[src/rtl/ram_arb_pkg.sv]
// Shared types and defaults for the two-client RAM port arbiter.
package ram_arb_pkg;

   localparam int ARB_ADDR_W = 10;
   localparam int ARB_DATA_W = 8;

   typedef enum logic [1:0] {
      IDLE   = 2'd0,
      ISSUE  = 2'd1,
      RDWAIT = 2'd2
   } state_t;

   // Command fields are sized by the package defaults; the top must be built with matching widths.
   typedef struct packed {
      logic                  we;
      logic [ARB_ADDR_W-1:0] addr;
      logic [ARB_DATA_W-1:0] wdata;
      logic                  owner;
   } cmd_t;

   function automatic logic [1:0] onehot2(input logic idx);
      return idx ? 2'b10 : 2'b01;
   endfunction

endpackage

[src/rtl/ram_port_arbiter_rr_arb2.sv]
// Two-way round-robin pick: a lone request wins, a tie goes to the client not granted last.
module rr_arb2
   import ram_arb_pkg::*;
(
   input  logic [1:0] i_req,
   input  logic       i_last_gnt,
   output logic [1:0] o_gnt
);

   always_comb begin
      o_gnt = i_req;
      if (i_req == 2'b11) begin
         o_gnt = onehot2(~i_last_gnt);
      end
   end

endmodule

[src/rtl/ram_port_arbiter.sv]
// Arbitrates two valid/ready clients onto a single-port registered-read RAM,
// one access at a time, returning read data with a per-client strobe.
module ram_port_arbiter
   import ram_arb_pkg::*;
#(
   parameter int ADDR_W = ARB_ADDR_W,
   parameter int DATA_W = ARB_DATA_W
) (
   input  logic              clk,
   input  logic              rst,
   input  logic [1:0]        req_valid,
   input  logic [1:0]        req_we,
   input  logic [ADDR_W-1:0] req_addr0,
   input  logic [ADDR_W-1:0] req_addr1,
   input  logic [DATA_W-1:0] req_wdata0,
   input  logic [DATA_W-1:0] req_wdata1,
   output logic [1:0]        req_ready,
   output logic [1:0]        rsp_valid,
   output logic [DATA_W-1:0] rsp_rdata,
   output logic              busy,
   output logic              ram_we,
   output logic [ADDR_W-1:0] ram_addr,
   output logic [DATA_W-1:0] ram_wdata,
   input  logic [DATA_W-1:0] ram_rdata
);

   state_t     r_state;
   state_t     w_state_nxt;
   cmd_t       r_cmd;
   cmd_t       w_cmd_nxt;
   logic       r_last_gnt;
   logic [1:0] w_gnt;
   logic       w_owner;
   logic       w_accept;

   rr_arb2 u_rr_arb2 (
      .i_req      (req_valid),
      .i_last_gnt (r_last_gnt),
      .o_gnt      (w_gnt)
   );

   assign w_owner  = w_gnt[1];
   // Handshakes are suppressed while reset is sampled so nothing is accepted and then dropped.
   assign w_accept = (r_state == IDLE) && (w_gnt != 2'b00) && !rst;

   always_comb begin
      w_state_nxt = r_state;
      case (r_state)
         IDLE:    if (req_valid != 2'b00) w_state_nxt = ISSUE;
         ISSUE:   w_state_nxt = r_cmd.we ? IDLE : RDWAIT;
         RDWAIT:  w_state_nxt = IDLE;
         default: w_state_nxt = IDLE;
      endcase
   end

   always_comb begin
      w_cmd_nxt = r_cmd;
      if (w_accept) begin
         w_cmd_nxt.we    = req_we[w_owner];
         w_cmd_nxt.addr  = w_owner ? req_addr1 : req_addr0;
         w_cmd_nxt.wdata = w_owner ? req_wdata1 : req_wdata0;
         w_cmd_nxt.owner = w_owner;
      end
   end

   always_ff @(posedge clk) begin
      if (rst) begin
         r_state    <= IDLE;
         r_last_gnt <= 1'b1;
         r_cmd      <= '0;
      end else begin
         r_state <= w_state_nxt;
         r_cmd   <= w_cmd_nxt;
         if (w_accept) begin
            r_last_gnt <= w_owner;
         end
      end
   end

   // The command register doubles as the RAM address/data hold between accesses.
   always_comb begin
      req_ready = w_accept ? w_gnt : 2'b00;
      busy      = (r_state != IDLE);
      ram_we    = (r_state == ISSUE) && r_cmd.we && !rst;
      ram_addr  = r_cmd.addr;
      ram_wdata = r_cmd.wdata;
      rsp_valid = 2'b00;
      rsp_rdata = '0;
      if ((r_state == RDWAIT) && !rst) begin
         rsp_valid = onehot2(r_cmd.owner);
         rsp_rdata = ram_rdata;
      end
   end

endmodule
[config.mk]
export PLATFORM = ihp-sg13g2
export DESIGN_NAME = ram_port_arbiter
export DESIGN_NICKNAME = d
export VERILOG_FILES = /design/src/rtl/ram_arb_pkg.sv /design/src/rtl/ram_port_arbiter_rr_arb2.sv /design/src/rtl/ram_port_arbiter.sv
export SDC_FILE = /design/constraint.sdc
export NUM_CORES = 1
export LEC_CHECK = 0
export BUFFER_PORTS_ARGS = -buffer_cell sg13g2_buf_2
export CORE_UTILIZATION = 47
export DETAILED_ROUTE_END_ITERATION = 10
export PLACE_DENSITY = 0.82
export SYNTH_ARGS = -nofsm -noshare
export SYNTH_HDL_FRONTEND = slang
export SYNTH_SLANG_ARGS = --single-unit
[constraint.sdc]
create_clock -name clk -period 1 [get_ports clk]
set_clock_uncertainty 0.1 [all_clocks]
set_input_delay 0.2 -clock clk [delete_from_list [all_inputs] [get_ports clk]]
set_output_delay 0.2 -clock clk [all_outputs]
set_load 0.005 [all_outputs]
==> key figures, run 1 <==
Status
  • Status: finished with violations
  • Failing checks: setup timing

Worst hold path
  • Tightest Hold Check Type: flop to flop

Finish
  • Fillcell total: 257
  • Area growth, synth to finish: 48.09%
  • Diode count: 0
  • Fin nets: 307
  • Post-Layout Inst Area: 0.003738 mm2
  • Proportion of layout cells with a drive suffix above 1: 45.31%
  • Finished Layout Cells: 256
  • Final Core Density: 71.33%

Synth
  • Sequential area share after synthesis: 44.64%
  • #FFs+latches synth: 23
  • Top cells by area, synth: dfrbpq_1, mux2_1, nor2b_1
  • Ys Warns: 1
  • Cell count after synthesis: 137
  • Synth Cell Area: 0.002524 mm2
  • Simple-gate area share of the yosys netlist: 15.53%
  • Top cell type's share of synthesized area: 44.64%
  • Multiplexer share of the synthesized area: 27.32%
  • Cell taking the most area after synthesis: dfrbpq_1
  • Largest family of logic cells by synthesized area: multiplexers
  • Distinct cells, synth: 20
  • Xor/xnor share of the synthesized area: 0%
  • Syn avg cell area: 18.42 um2
  • Compound-Gate Fraction of Synth Area: 2.301%

Drt
  • DR vias/cell: 4.727
  • Detailed-route DRC error count: 0
  • Wl on Metal2: 3232 um
  • DR iter-0 viols: 49
  • Vias: 1210
  • Avg WL per Cell: 22.97 um
  • Metal4 WL post-DR: 102 um
  • Final WL: 5880 um
  • Router iterations before antenna repair: 4
  • Antenna Violating Nets Remaining: 0
  • Metal3 routed WL: 2546 um

Die
  • I/O Pins: 82
  • Tap cells: 0
  • Cell Rows: 19
  • Die ar.: 0.01172 mm2
  • Core Area: 0.005240 mm2
  • Die W: 108.3 um
  • DIE HEIGHT: 108.3 um
  • Starting density of the core: 48.16%

CTS
  • CTS Buf Count: 5
  • Worst-path clk slew: 0.05 ns
  • Skew-Pair Late Insertion Delay: 0.19 ns
  • H-tree depth: 2
  • Hold bufs inserted after CTS: 0
  • Sink Count: 23
  • Worst-case clock buffer depth: 2
  • Root Driver: buf_4
  • CTS tree: built

STA
  • Pins over their fanout limit: 0
  • Slew HR: 93.63%
  • Final Hold Vio Count: 0
  • Max-slew violations: 0
  • Tcrit/Tclk final: 118.2%
  • Min Hold Slack: 0.1780 ns
  • Min Clock Period, post-route: 1.182 ns
  • RSZ-0062 raised after global routing: yes
  • Setup TNS: -5.026 ns
  • Final Worst Setup Slack: -0.1820 ns
  • Slew of the pin with the lowest slew margin: 0.1598 ns
  • Fmax: 0.8460 GHz
  • Final setup viols: 35

Placement
  • GPL Wtd Cong: 0.5412
  • Placed insts: 238
  • Post-DP HPWL: 4704 um
  • Pre-CTS setup slack: -0.07561 ns
  • IO buf count: 81
  • Placed cell areas: 0.003460 mm2

GRT
  • GRT Util Overall: 6.688%
  • First-pass GRT wire length: 8676 um
  • Vias in the first global route: 1297
  • Largest net degree at the start of global routing: 9
  • Initial antenna violation count: 0
  • Global route overflow: 0

Critical path
  • Crit path DAT: 0.88 ns
  • Critical path data required time: 0.70 ns
  • CP Launch Type: flop
  • Crit end category: output pin
  • WS Path Type: flop to output pin
  • Max FO, Critical Path: 2

Run
  • Max_cap viols: 0

Pwr
  • Max VDD drop: 9387 uV
  • LEAKAGE: 121.7 nW
  • Pwr Total: 2.303 mW
  • PwrDens: 616.3 mW/mm2
## cells in the mapped netlist
| cell | n |
|---|---|
| mux2_1 | 38 |
| a21oi_2 | 1 |
| o21ai_1 | 1 |
| nand2_1 | 2 |
| a21o_1 | 2 |
| buf_1 | 20 |
| nor3_2 | 2 |
| tiehi | 1 |
| buf_8 | 3 |
| nand3_1 | 1 |
| dfrbpq_1 | 23 |
| nand2b_1 | 1 |
| nor2b_1 | 21 |
| nor3_1 | 2 |
| buf_2 | 2 |
| and2_1 | 10 |
| a21oi_1 | 1 |
| inv_1 | 3 |
| nor2b_2 | 1 |
| nor2_1 | 2 |
## flip-flops by register name, indices dropped and copies added (netlist names)
name,flops
ram_addr,10
ram_wdata,8
r_cmd,2
r_state,2
r_last_gnt,1
## cell type report
| type | instances | area [um2] | area share [%] |
|---|---|---|---|
| flip-flops and latches | 23 | 1130 | 30.24 |
| multi-input cells | 85 | 1165 | 31.17 |
| tie cells | 23 | 166.9 | 4.466 |
| inverters | 3 | 19.96 | 0.5340 |
| clock inverters | 1 | 5.443 | 0.1456 |
| repair buffers | 116 | 1178 | 31.51 |
| clock buffers | 5 | 72.58 | 1.942 |
## path summary, 6_finish.rpt
| path | start | endpoint | slack (ns) | cells after the start |
|---|---|---|---|---|
| min reg2reg | r_cmd[19] | r_state[1] | 0.18 | 1 |
| max reg2reg | r_state[1] | ram_addr[8] | -0.16 | 7 |
| max | r_state[1] | req_ready[1] | -0.18 | 6 |
| min | r_cmd[19] | r_state[1] | 0.18 | 1 |
## critical path, stage by stage (launching register included)
cell and delay, ns:
dfrbpq_2 0.20, buf_1 0.07, buf_1 0.07, nor3_2 0.10, buf_1 0.09, and2_1 0.08, buf_2 0.07
## power breakdown
| part | switching (mW) | internal [mW] |
|---|---|---|
| combinational | 0.176 | 0.346 |
| clock | 0.191 | 0.187 |
| sequential | 0.0327 | 1.37 |
## logic make-up after synthesis
family / count (synthesis)
buffers and inverters: 28
AND/OR/NAND/NOR: 42
AO/OA/AOI/OAI: 5
flip-flops: 23
other: 1
multiplexers: 38
## cells in the final DEF (no fill, tap or decap), drive strengths merged
cell and instances:
nor2 2, nor3 4, inv 4, nor2b 22, mux2 38, nand2 2
dfrbpq 23, a21o 2, tiehi 23, nand2b 1, nand3 1, o21ai 1
and2 10, a21oi 2, buf 121
## layer usage
metal | global-route usage, % | share of wire [%] | vias to the layer above
Metal3 | 10.75 | 43 | 14
Metal2 | 16.79 | 55 | 522
Metal5 | 0 | 0 | -
Metal1 | - | - | 674
Metal4 | 0 | 1.7 | 0
## repair_timing
item | CTS | global route
setup endpoints to repair | 31 | 35
resized for setup | 14 | 10
pin swaps | 7 | 4
setup buffers | 12 | 4
(Power assumes the default switching activity.)
==> run 2, diff against run 1 <==
Settings changed: BUFFER_PORTS_ARGS -buffer_cell sg13g2_buf_2 to -buffer_cell sg13g2_buf_4, PLACE_DENSITY 0.82 to 0.84.
==> run 2 against run 1 <==
Largest cell class unchanged; count of clock-buffer cells in the layout is the same; clock power grew 4%; register-to-register slack gained 0.02 ns; sequential power is essentially flat; critical path type unchanged; sequential share of layout area shrank 2.1 points; critical path depth shrank 1; the run still ends with setup timing unresolved; combinational power grew 6.5%.
==> key figures, run 2 (same netlist as run 1, synthesis figures left out) <==
CTS
  • H-tree depth: 2 (unchanged)
  • Hold bufs inserted after CTS: 0 (unchanged)
  • Skew-Pair Late Insertion Delay: 0.19 ns (about the same)
  • Worst-case clock buffer depth: 2 (unchanged)
  • CTS Buf Count: 5 (unchanged)
  • Sink Count: 23 (unchanged)
  • Root Driver: buf_4
  • Worst-path clk slew: 0.05 ns (about the same)
  • CTS tree: built

Drt
  • DR vias/cell: 4.794 (+1.4%)
  • Antenna Violating Nets Remaining: 0 (unchanged)
  • Final WL: 6158 um (+4.7%)
  • DR iter-0 viols: 31 (-37%)
  • Detailed-route DRC error count: 0 (unchanged)
  • Avg WL per Cell: 24.93 um (+8.5%)
  • Router iterations before antenna repair: 2 (-2)
  • Vias: 1184 (-2.1%)

Pwr
  • Flop pwr share: 59.7% (-1.2 points)
  • Comb pwr share: 23.6% (+0.9 points)
  • Internal power: 1.944 mW (+2.1%)
  • PwrDens: 587.1 mW/mm2 (-4.7%)
  • LEAKAGE: 115.2 nW (-5.3%)
  • Clock power frac: 16.7% (+0.3 points)
  • Sw Share: 17.43% (+0.056 points)
  • Max VDD drop: 5450 uV (-42%)
  • Psw: 410.4 uW (+2.5%)

Finish
  • Largest register FFs: 10 (unchanged)
  • Proportion of layout cells with a drive suffix above 1: 44.53% (-0.78 points)
  • Post-Layout Inst Area: 0.004010 mm2 (+7.3%)
  • Diode count: 0 (unchanged)
  • Fin nets: 298 (-2.9%)
  • Fillcell total: 230 (-11%)
  • Final Core Density: 76.52% (+5.2 points)
  • Commonest non-fill, non-tap cell in the layout: buf_4
  • Most frequent cells in the layout: buf_4, mux2_1, tiehi
  • Area growth, synth to finish: 58.88%

Critical path
  • Cell-by-cell listing of the critical path: buf_2, nor3_2, buf_1, and2_1, buf_4
  • Critical path data required time: 0.70 ns (about the same)
  • Crit path DAT: 0.84 ns (-0.04 ns)
  • Crit end category: output pin
  • Top Family by Delay on Critical Path: buffers and inverters
  • CP bufs+invs: 3 (-1)
  • Max incr delay on CP: 0.19 ns (about the same)
  • Slowest CP cell: dfrbpq_2
  • Max FO, Critical Path: 2 (unchanged)
  • WS Path Type: flop to output pin
  • Stages on worst setup path: 5 (-1)
  • Worst r2r path cells: 5 (-2)
  • CP Launch Type: flop

Run
  • Max_cap viols: 0 (unchanged)

GRT
  • Vias in the first global route: 1331 (+2.6%)
  • First-pass GRT wire length: 9583 um (+10%)
  • Largest net degree at the start of global routing: 9 (unchanged)
  • Global route overflow: 0 (unchanged)
  • Initial antenna violation count: 0 (unchanged)
  • GRT Util Overall: 7.433% (+0.75 points)

Die
  • DIE HEIGHT: 108.3 um (unchanged)
  • Tap cells: 0 (unchanged)
  • Core Area: 0.005240 mm2 (unchanged)
  • Die ar.: 0.01172 mm2 (unchanged)
  • Cell Rows: 19 (unchanged)
  • Die W: 108.3 um (unchanged)
  • I/O Pins: 82 (unchanged)
  • Starting density of the core: 48.16% (unchanged)

STA
  • Min Clock Period, post-route: 1.139 ns (-0.04327 ns)
  • Final Worst Setup Slack: -0.1388 ns (+0.04327 ns)
  • Fmax: 0.8781 GHz (+3.8%)
  • Slew HR: 92.22% (-1.4 points)
  • Max-slew violations: 0 (unchanged)
  • Tcrit/Tclk final: 113.9% (-4.3 points)
  • Slew of the pin with the lowest slew margin: 0.1951 ns (+0.03525 ns)
  • Final Hold Vio Count: 0 (unchanged)
  • RSZ-0062 raised after global routing: yes
  • Pins over their fanout limit: 0 (unchanged)
  • Final setup viols: 34 (-2.9%)

Placement
  • GPL Wtd Cong: 0.5891 (+8.9%)
  • IO buf count: 81 (unchanged)
  • Placed cell areas: 0.003812 mm2 (+10%)
  • Post-DP HPWL: 5138 um (+9.2%)

Status
  • Status: finished with violations
  • Failing checks: setup timing

Worst hold path
  • Tightest Hold Check Type: flop to flop
  • Hold path depth: 1 (unchanged)
run 2: worst paths after layout:
| kind | start | to | slack [ns] |
|---|---|---|---|
| worst max-delay path | r_state[1] | req_ready[1] | -0.14 |
| worst max register to register | r_state[1] | ram_wdata[2] | -0.14 |
| worst min-delay path | r_cmd[19] | r_state[1] | 0.16 |
| worst min register to register | r_cmd[19] | r_state[1] | 0.16 |
run 2: layout make-up:
cell class | instances | area (um2) | share of cell area [%]
clock inverter | 1 | 5.443 | 0.1357
clock buffer | 5 | 72.58 | 1.810
sequential | 23 | 1130 | 28.19
inverter | 3 | 19.96 | 0.4977
multi-input combinational | 85 | 1159 | 28.91
tie | 23 | 166.9 | 4.163
timing repair buffer | 107 | 1455 | 36.29
run 2: routing by layer:
layer / vias up / GRT usage [%] / wire length, um
Metal4: 0 / 0 / 28
Metal2: 521 / 19.31 / 3501
Metal5: - / 0 / 0
Metal3: 6 / 11.47 / 2628
Metal1: 657 / - / -
run 2: worst reg2reg max path, stage by stage, from the launching register on:
cell	delay (ns)
dfrbpq_2	0.19
buf_2	0.08
nor3_2	0.09
nor2b_2	0.25
buf_2	0.15
mux2_1	0.16
run 2: per-stage QoR:
stage / power, mW / hold WS, ns / TNS, ns / setup WS (ns) / std cells
detailed placement: 1.943 / 0.1473 / -2.242 / -0.1259 / 237
finish: 2.354 / 0.1602 / -3.939 / -0.1388 / 247
global route: 2.448 / 0.1705 / -5.734 / -0.2009 / 247
CTS: 2.366 / 0.1624 / -3.283 / -0.1435 / 247
floorplan: 1.691 / 0.1328 / 0 / 0.02500 / 159
global placement: 1.928 / 0.1475 / -1.738 / -0.1034 / 237
run 2: repair_timing:
action                                 CTS  global route
setup buffers                            4             0
resized for setup                       16             4
setup endpoints to repair               33            35
pin swaps                                8             0
cloned                                   0             0
endpoints found under the hold margin    0             0
run 2: power by group through the flow:
stage               registers, mW  logic, mW  clock network, mW
floorplan                    1.40      0.288                  0
global placement             1.42      0.512                  0
detailed placement           1.42      0.522                  0
CTS                          1.41      0.553              0.406
global route                 1.41      0.597              0.437
finish                       1.41      0.556              0.392
==> run 3, diff against run 2 <==
Settings changed: PLACE_DENSITY 0.84 to unset, PLACE_DENSITY_LB_ADDON set to 0.12, SYNTH_HIERARCHICAL set to 1.
==> run 3 against run 2 <==
The run still ends with setup timing unresolved; sequential power about the same; worst setup slack got worse by 0.031 ns; final cell count up 3.6%; die area grew 0.73%; first-iteration DRC count rose to 3.3 times the previous value; register-to-register slack about the same; area after synthesis increased by 1.1%; via count grew 3.9%; wire length up 1.0%; critical endpoint is now rsp_valid[0]; largest cell class unchanged; highest routed layer unchanged.
==> key figures, run 3 <==
Status
  • Status: finished with violations
  • Failing checks: setup timing

Synth
  • Syn avg cell area: 18.22 um2 (-1.1%)
  • Cell taking the most area after synthesis: dfrbpq_1
  • #FFs+latches synth: 23 (unchanged)
  • Synth cell count leaders: mux2_1, dfrbpq_1, buf_1
  • Sequential area share after synthesis: 44.17% (-0.48 points)
  • Top cells by area, synth: dfrbpq_1, mux2_1, nor2b_1
  • Synth Cell Area: 0.002551 mm2 (+1.1%)
  • Ys Warns: 4 (+3)
  • Top FF cell, synth: dfrbpq_1
  • Cell count after synthesis: 140 (+2.2%)
  • Top cell type's share of synthesized area: 44.17% (-0.48 points)
  • Distinct cells, synth: 18 (-10%)
  • Most numerous cell in the Yosys netlist: mux2_1

STA
  • Slew HR: 93.42% (+1.2 points)
  • Final Worst Setup Slack: -0.1702 ns (-0.03145 ns)
  • Max-slew violations: 0 (unchanged)
  • Slew of the pin with the lowest slew margin: 0.1651 ns (-0.03002 ns)
  • Fmax: 0.8545 GHz (-2.7%)
  • Min Hold Slack: 0.1766 ns (+0.01637 ns)
  • Tcrit/Tclk final: 117.0% (+3.1 points)
  • Final Hold Vio Count: 0 (unchanged)
  • Final setup viols: 32 (-5.9%)
  • Pins over their fanout limit: 0 (unchanged)
  • RSZ-0062 raised after global routing: yes
  • Min Clock Period, post-route: 1.170 ns (+0.03145 ns)

Critical path
  • CP bufs+invs: 3 (unchanged)
  • Top Family by Delay on Critical Path: buffers and inverters
  • Slowest CP cell: dfrbpq_2
  • Crit path DAT: 0.87 ns (+0.03 ns)
  • Max FO, Critical Path: 4 (+2)
  • WS Path Type: flop to output pin
  • Cell-by-cell listing of the critical path: inv_2, nor3_2, buf_1, nor2b_2, buf_4
  • Max incr delay on CP: 0.22 ns (+0.03 ns)
  • CP Launch Type: flop
  • Critical path data required time: 0.70 ns (about the same)
  • Crit end category: output pin

CTS
  • Worst-path clk slew: 0.04 ns (about the same)
  • H-tree depth: 2 (unchanged)
  • Skew-Pair Late Insertion Delay: 0.19 ns (about the same)
  • CTS tree: built
  • Root Driver: buf_4
  • Hold bufs inserted after CTS: 0 (unchanged)
  • CTS Buf Count: 5 (unchanged)
  • Sink Count: 23 (unchanged)
  • Worst-case clock buffer depth: 2 (unchanged)

Die
  • Starting density of the core: 48.68% (+0.52 points)
  • I/O Pins: 82 (unchanged)
  • Core Area: 0.005240 mm2 (unchanged)
  • Die ar.: 0.01181 mm2 (+0.73%)
  • DIE HEIGHT: 108.7 um (+0.36%)
  • Cell Rows: 19 (unchanged)
  • Die W: 108.7 um (+0.36%)
  • Tap cells: 0 (unchanged)

Finish
  • Commonest non-fill, non-tap cell in the layout: buf_4
  • Fillcell total: 228 (-0.87%)
  • Proportion of layout cells with a drive suffix above 1: 43.75% (-0.78 points)
  • Area growth, synth to finish: 62.73%
  • Most frequent cells in the layout: buf_4, mux2_1, tiehi
  • Fin nets: 307 (+3.0%)
  • Diode count: 0 (unchanged)
  • Largest register FFs: 10 (unchanged)

GRT
  • GRT Util Overall: 7.208% (-0.23 points)
  • Vias in the first global route: 1318 (-0.98%)
  • Global route overflow: 0 (unchanged)
  • Initial antenna violation count: 0 (unchanged)
  • Largest net degree at the start of global routing: 9 (unchanged)
  • First-pass GRT wire length: 9352 um (-2.4%)

Drt
  • DR vias/cell: 4.805 (+0.23%)
  • Antenna Violating Nets Remaining: 0 (unchanged)
  • Final WL: 6220 um (+1.0%)
  • Detailed-route DRC error count: 0 (unchanged)
  • DR iter-0 viols: 101 (+230%)
  • Vias: 1230 (+3.9%)
  • Avg WL per Cell: 24.30 um (-2.5%)
  • Router iterations before antenna repair: 4 (+2)

Pwr
  • LEAKAGE: 107.1 nW (-7.1%)
  • PwrDens: 563.2 mW/mm2 (-4.1%)
  • Pwr Total: 2.338 mW (-0.68%)
  • Max VDD drop: 3315 uV (-39%)

Run
  • Max_cap viols: 0 (unchanged)

Placement
  • Post-DP HPWL: 5024 um (-2.2%)
  • IO buf count: 81 (unchanged)
  • GPL Wtd Cong: 0.5936 (+0.76%)

Worst hold path
  • Tightest Hold Check Type: input port to flop
==> run 3: logic make-up after synthesis <==
logic type             share of synthesized area [%]
buffers and inverters                          10.95
AO/OA/AOI/OAI                                  1.778
other                                         0.2845
AND/OR/NAND/NOR                                15.79
multiplexers                                   27.03
flip-flops                                     44.17
==> run 3: final cells by class <==
class	count	area, um2	share of cell area [%]
clock buffers	5	72.58	1.748
clock inverters	1	5.443	0.1311
inverters	5	30.84	0.7430
multi-input cells	86	1161	27.97
flip-flops and latches	23	1132	27.27
tie cells	23	166.9	4.021
repair buffers	113	1582	38.11
==> run 3: what timing repair did <==
action                                  4_1_cts  5_1_grt
gates resized for setup                      11       12
endpoints found under the setup margin       32       35
pin swaps                                    11        3
setup buffers                                 7        4
gates cloned                                  0        0
==> run 3: per-layer routing <==
metal	up-vias	routed length, um	track usage, %
Metal1	667	-	-
Metal2	544	3528	19.36
Metal3	19	2618	10.65
Metal4	0	73	0
Metal5	-	0	0
==> run 3: where the power goes <==
group | total [mW] | internal, mW | switching [mW]
registers | 1.40 | 1.37 | 0.0367
logic | 0.559 | 0.393 | 0.166
clock network | 0.377 | 0.187 | 0.189
==> run 3: worst register-to-register path, stage delays in order, from the launching register on <==
cell and delay [ns]:
dfrbpq_2 0.21, nor3_2 0.14, buf_1 0.11, nor2b_2 0.17
buf_2 0.13, mux2_1 0.16
==> run 3: path summary, 6_finish.rpt <==
| check | from | end | slack [ns] | depth (start not counted) |
|---|---|---|---|---|
| max reg2reg | r_state[1] | ram_addr[6] | -0.13 | 5 |
| max | r_state[1] | rsp_valid[0] | -0.17 | 5 |
| min | req_valid[1] | r_state[0] | 0.18 | 4 |
| min reg2reg | r_cmd[19] | r_state[1] | 0.19 | 1 |
==> run 3: stage by stage <==
stage / setup TNS, ns / util, % / instance area, um2 / setup slack, ns / instances
floorplan: -0.6090 / - / 2747 / -0.06090 / 162
global placement: -1.427 / 74.24 / 3890 / -0.08122 / 239
detailed placement: -2.282 / 74.24 / 3890 / -0.1224 / 239
CTS: -3.357 / 77.56 / 4064 / -0.1514 / 252
global route: -6.106 / 79.22 / 4151 / -0.2310 / 256
finish: -4.146 / 79.22 / 4151 / -0.1702 / 256
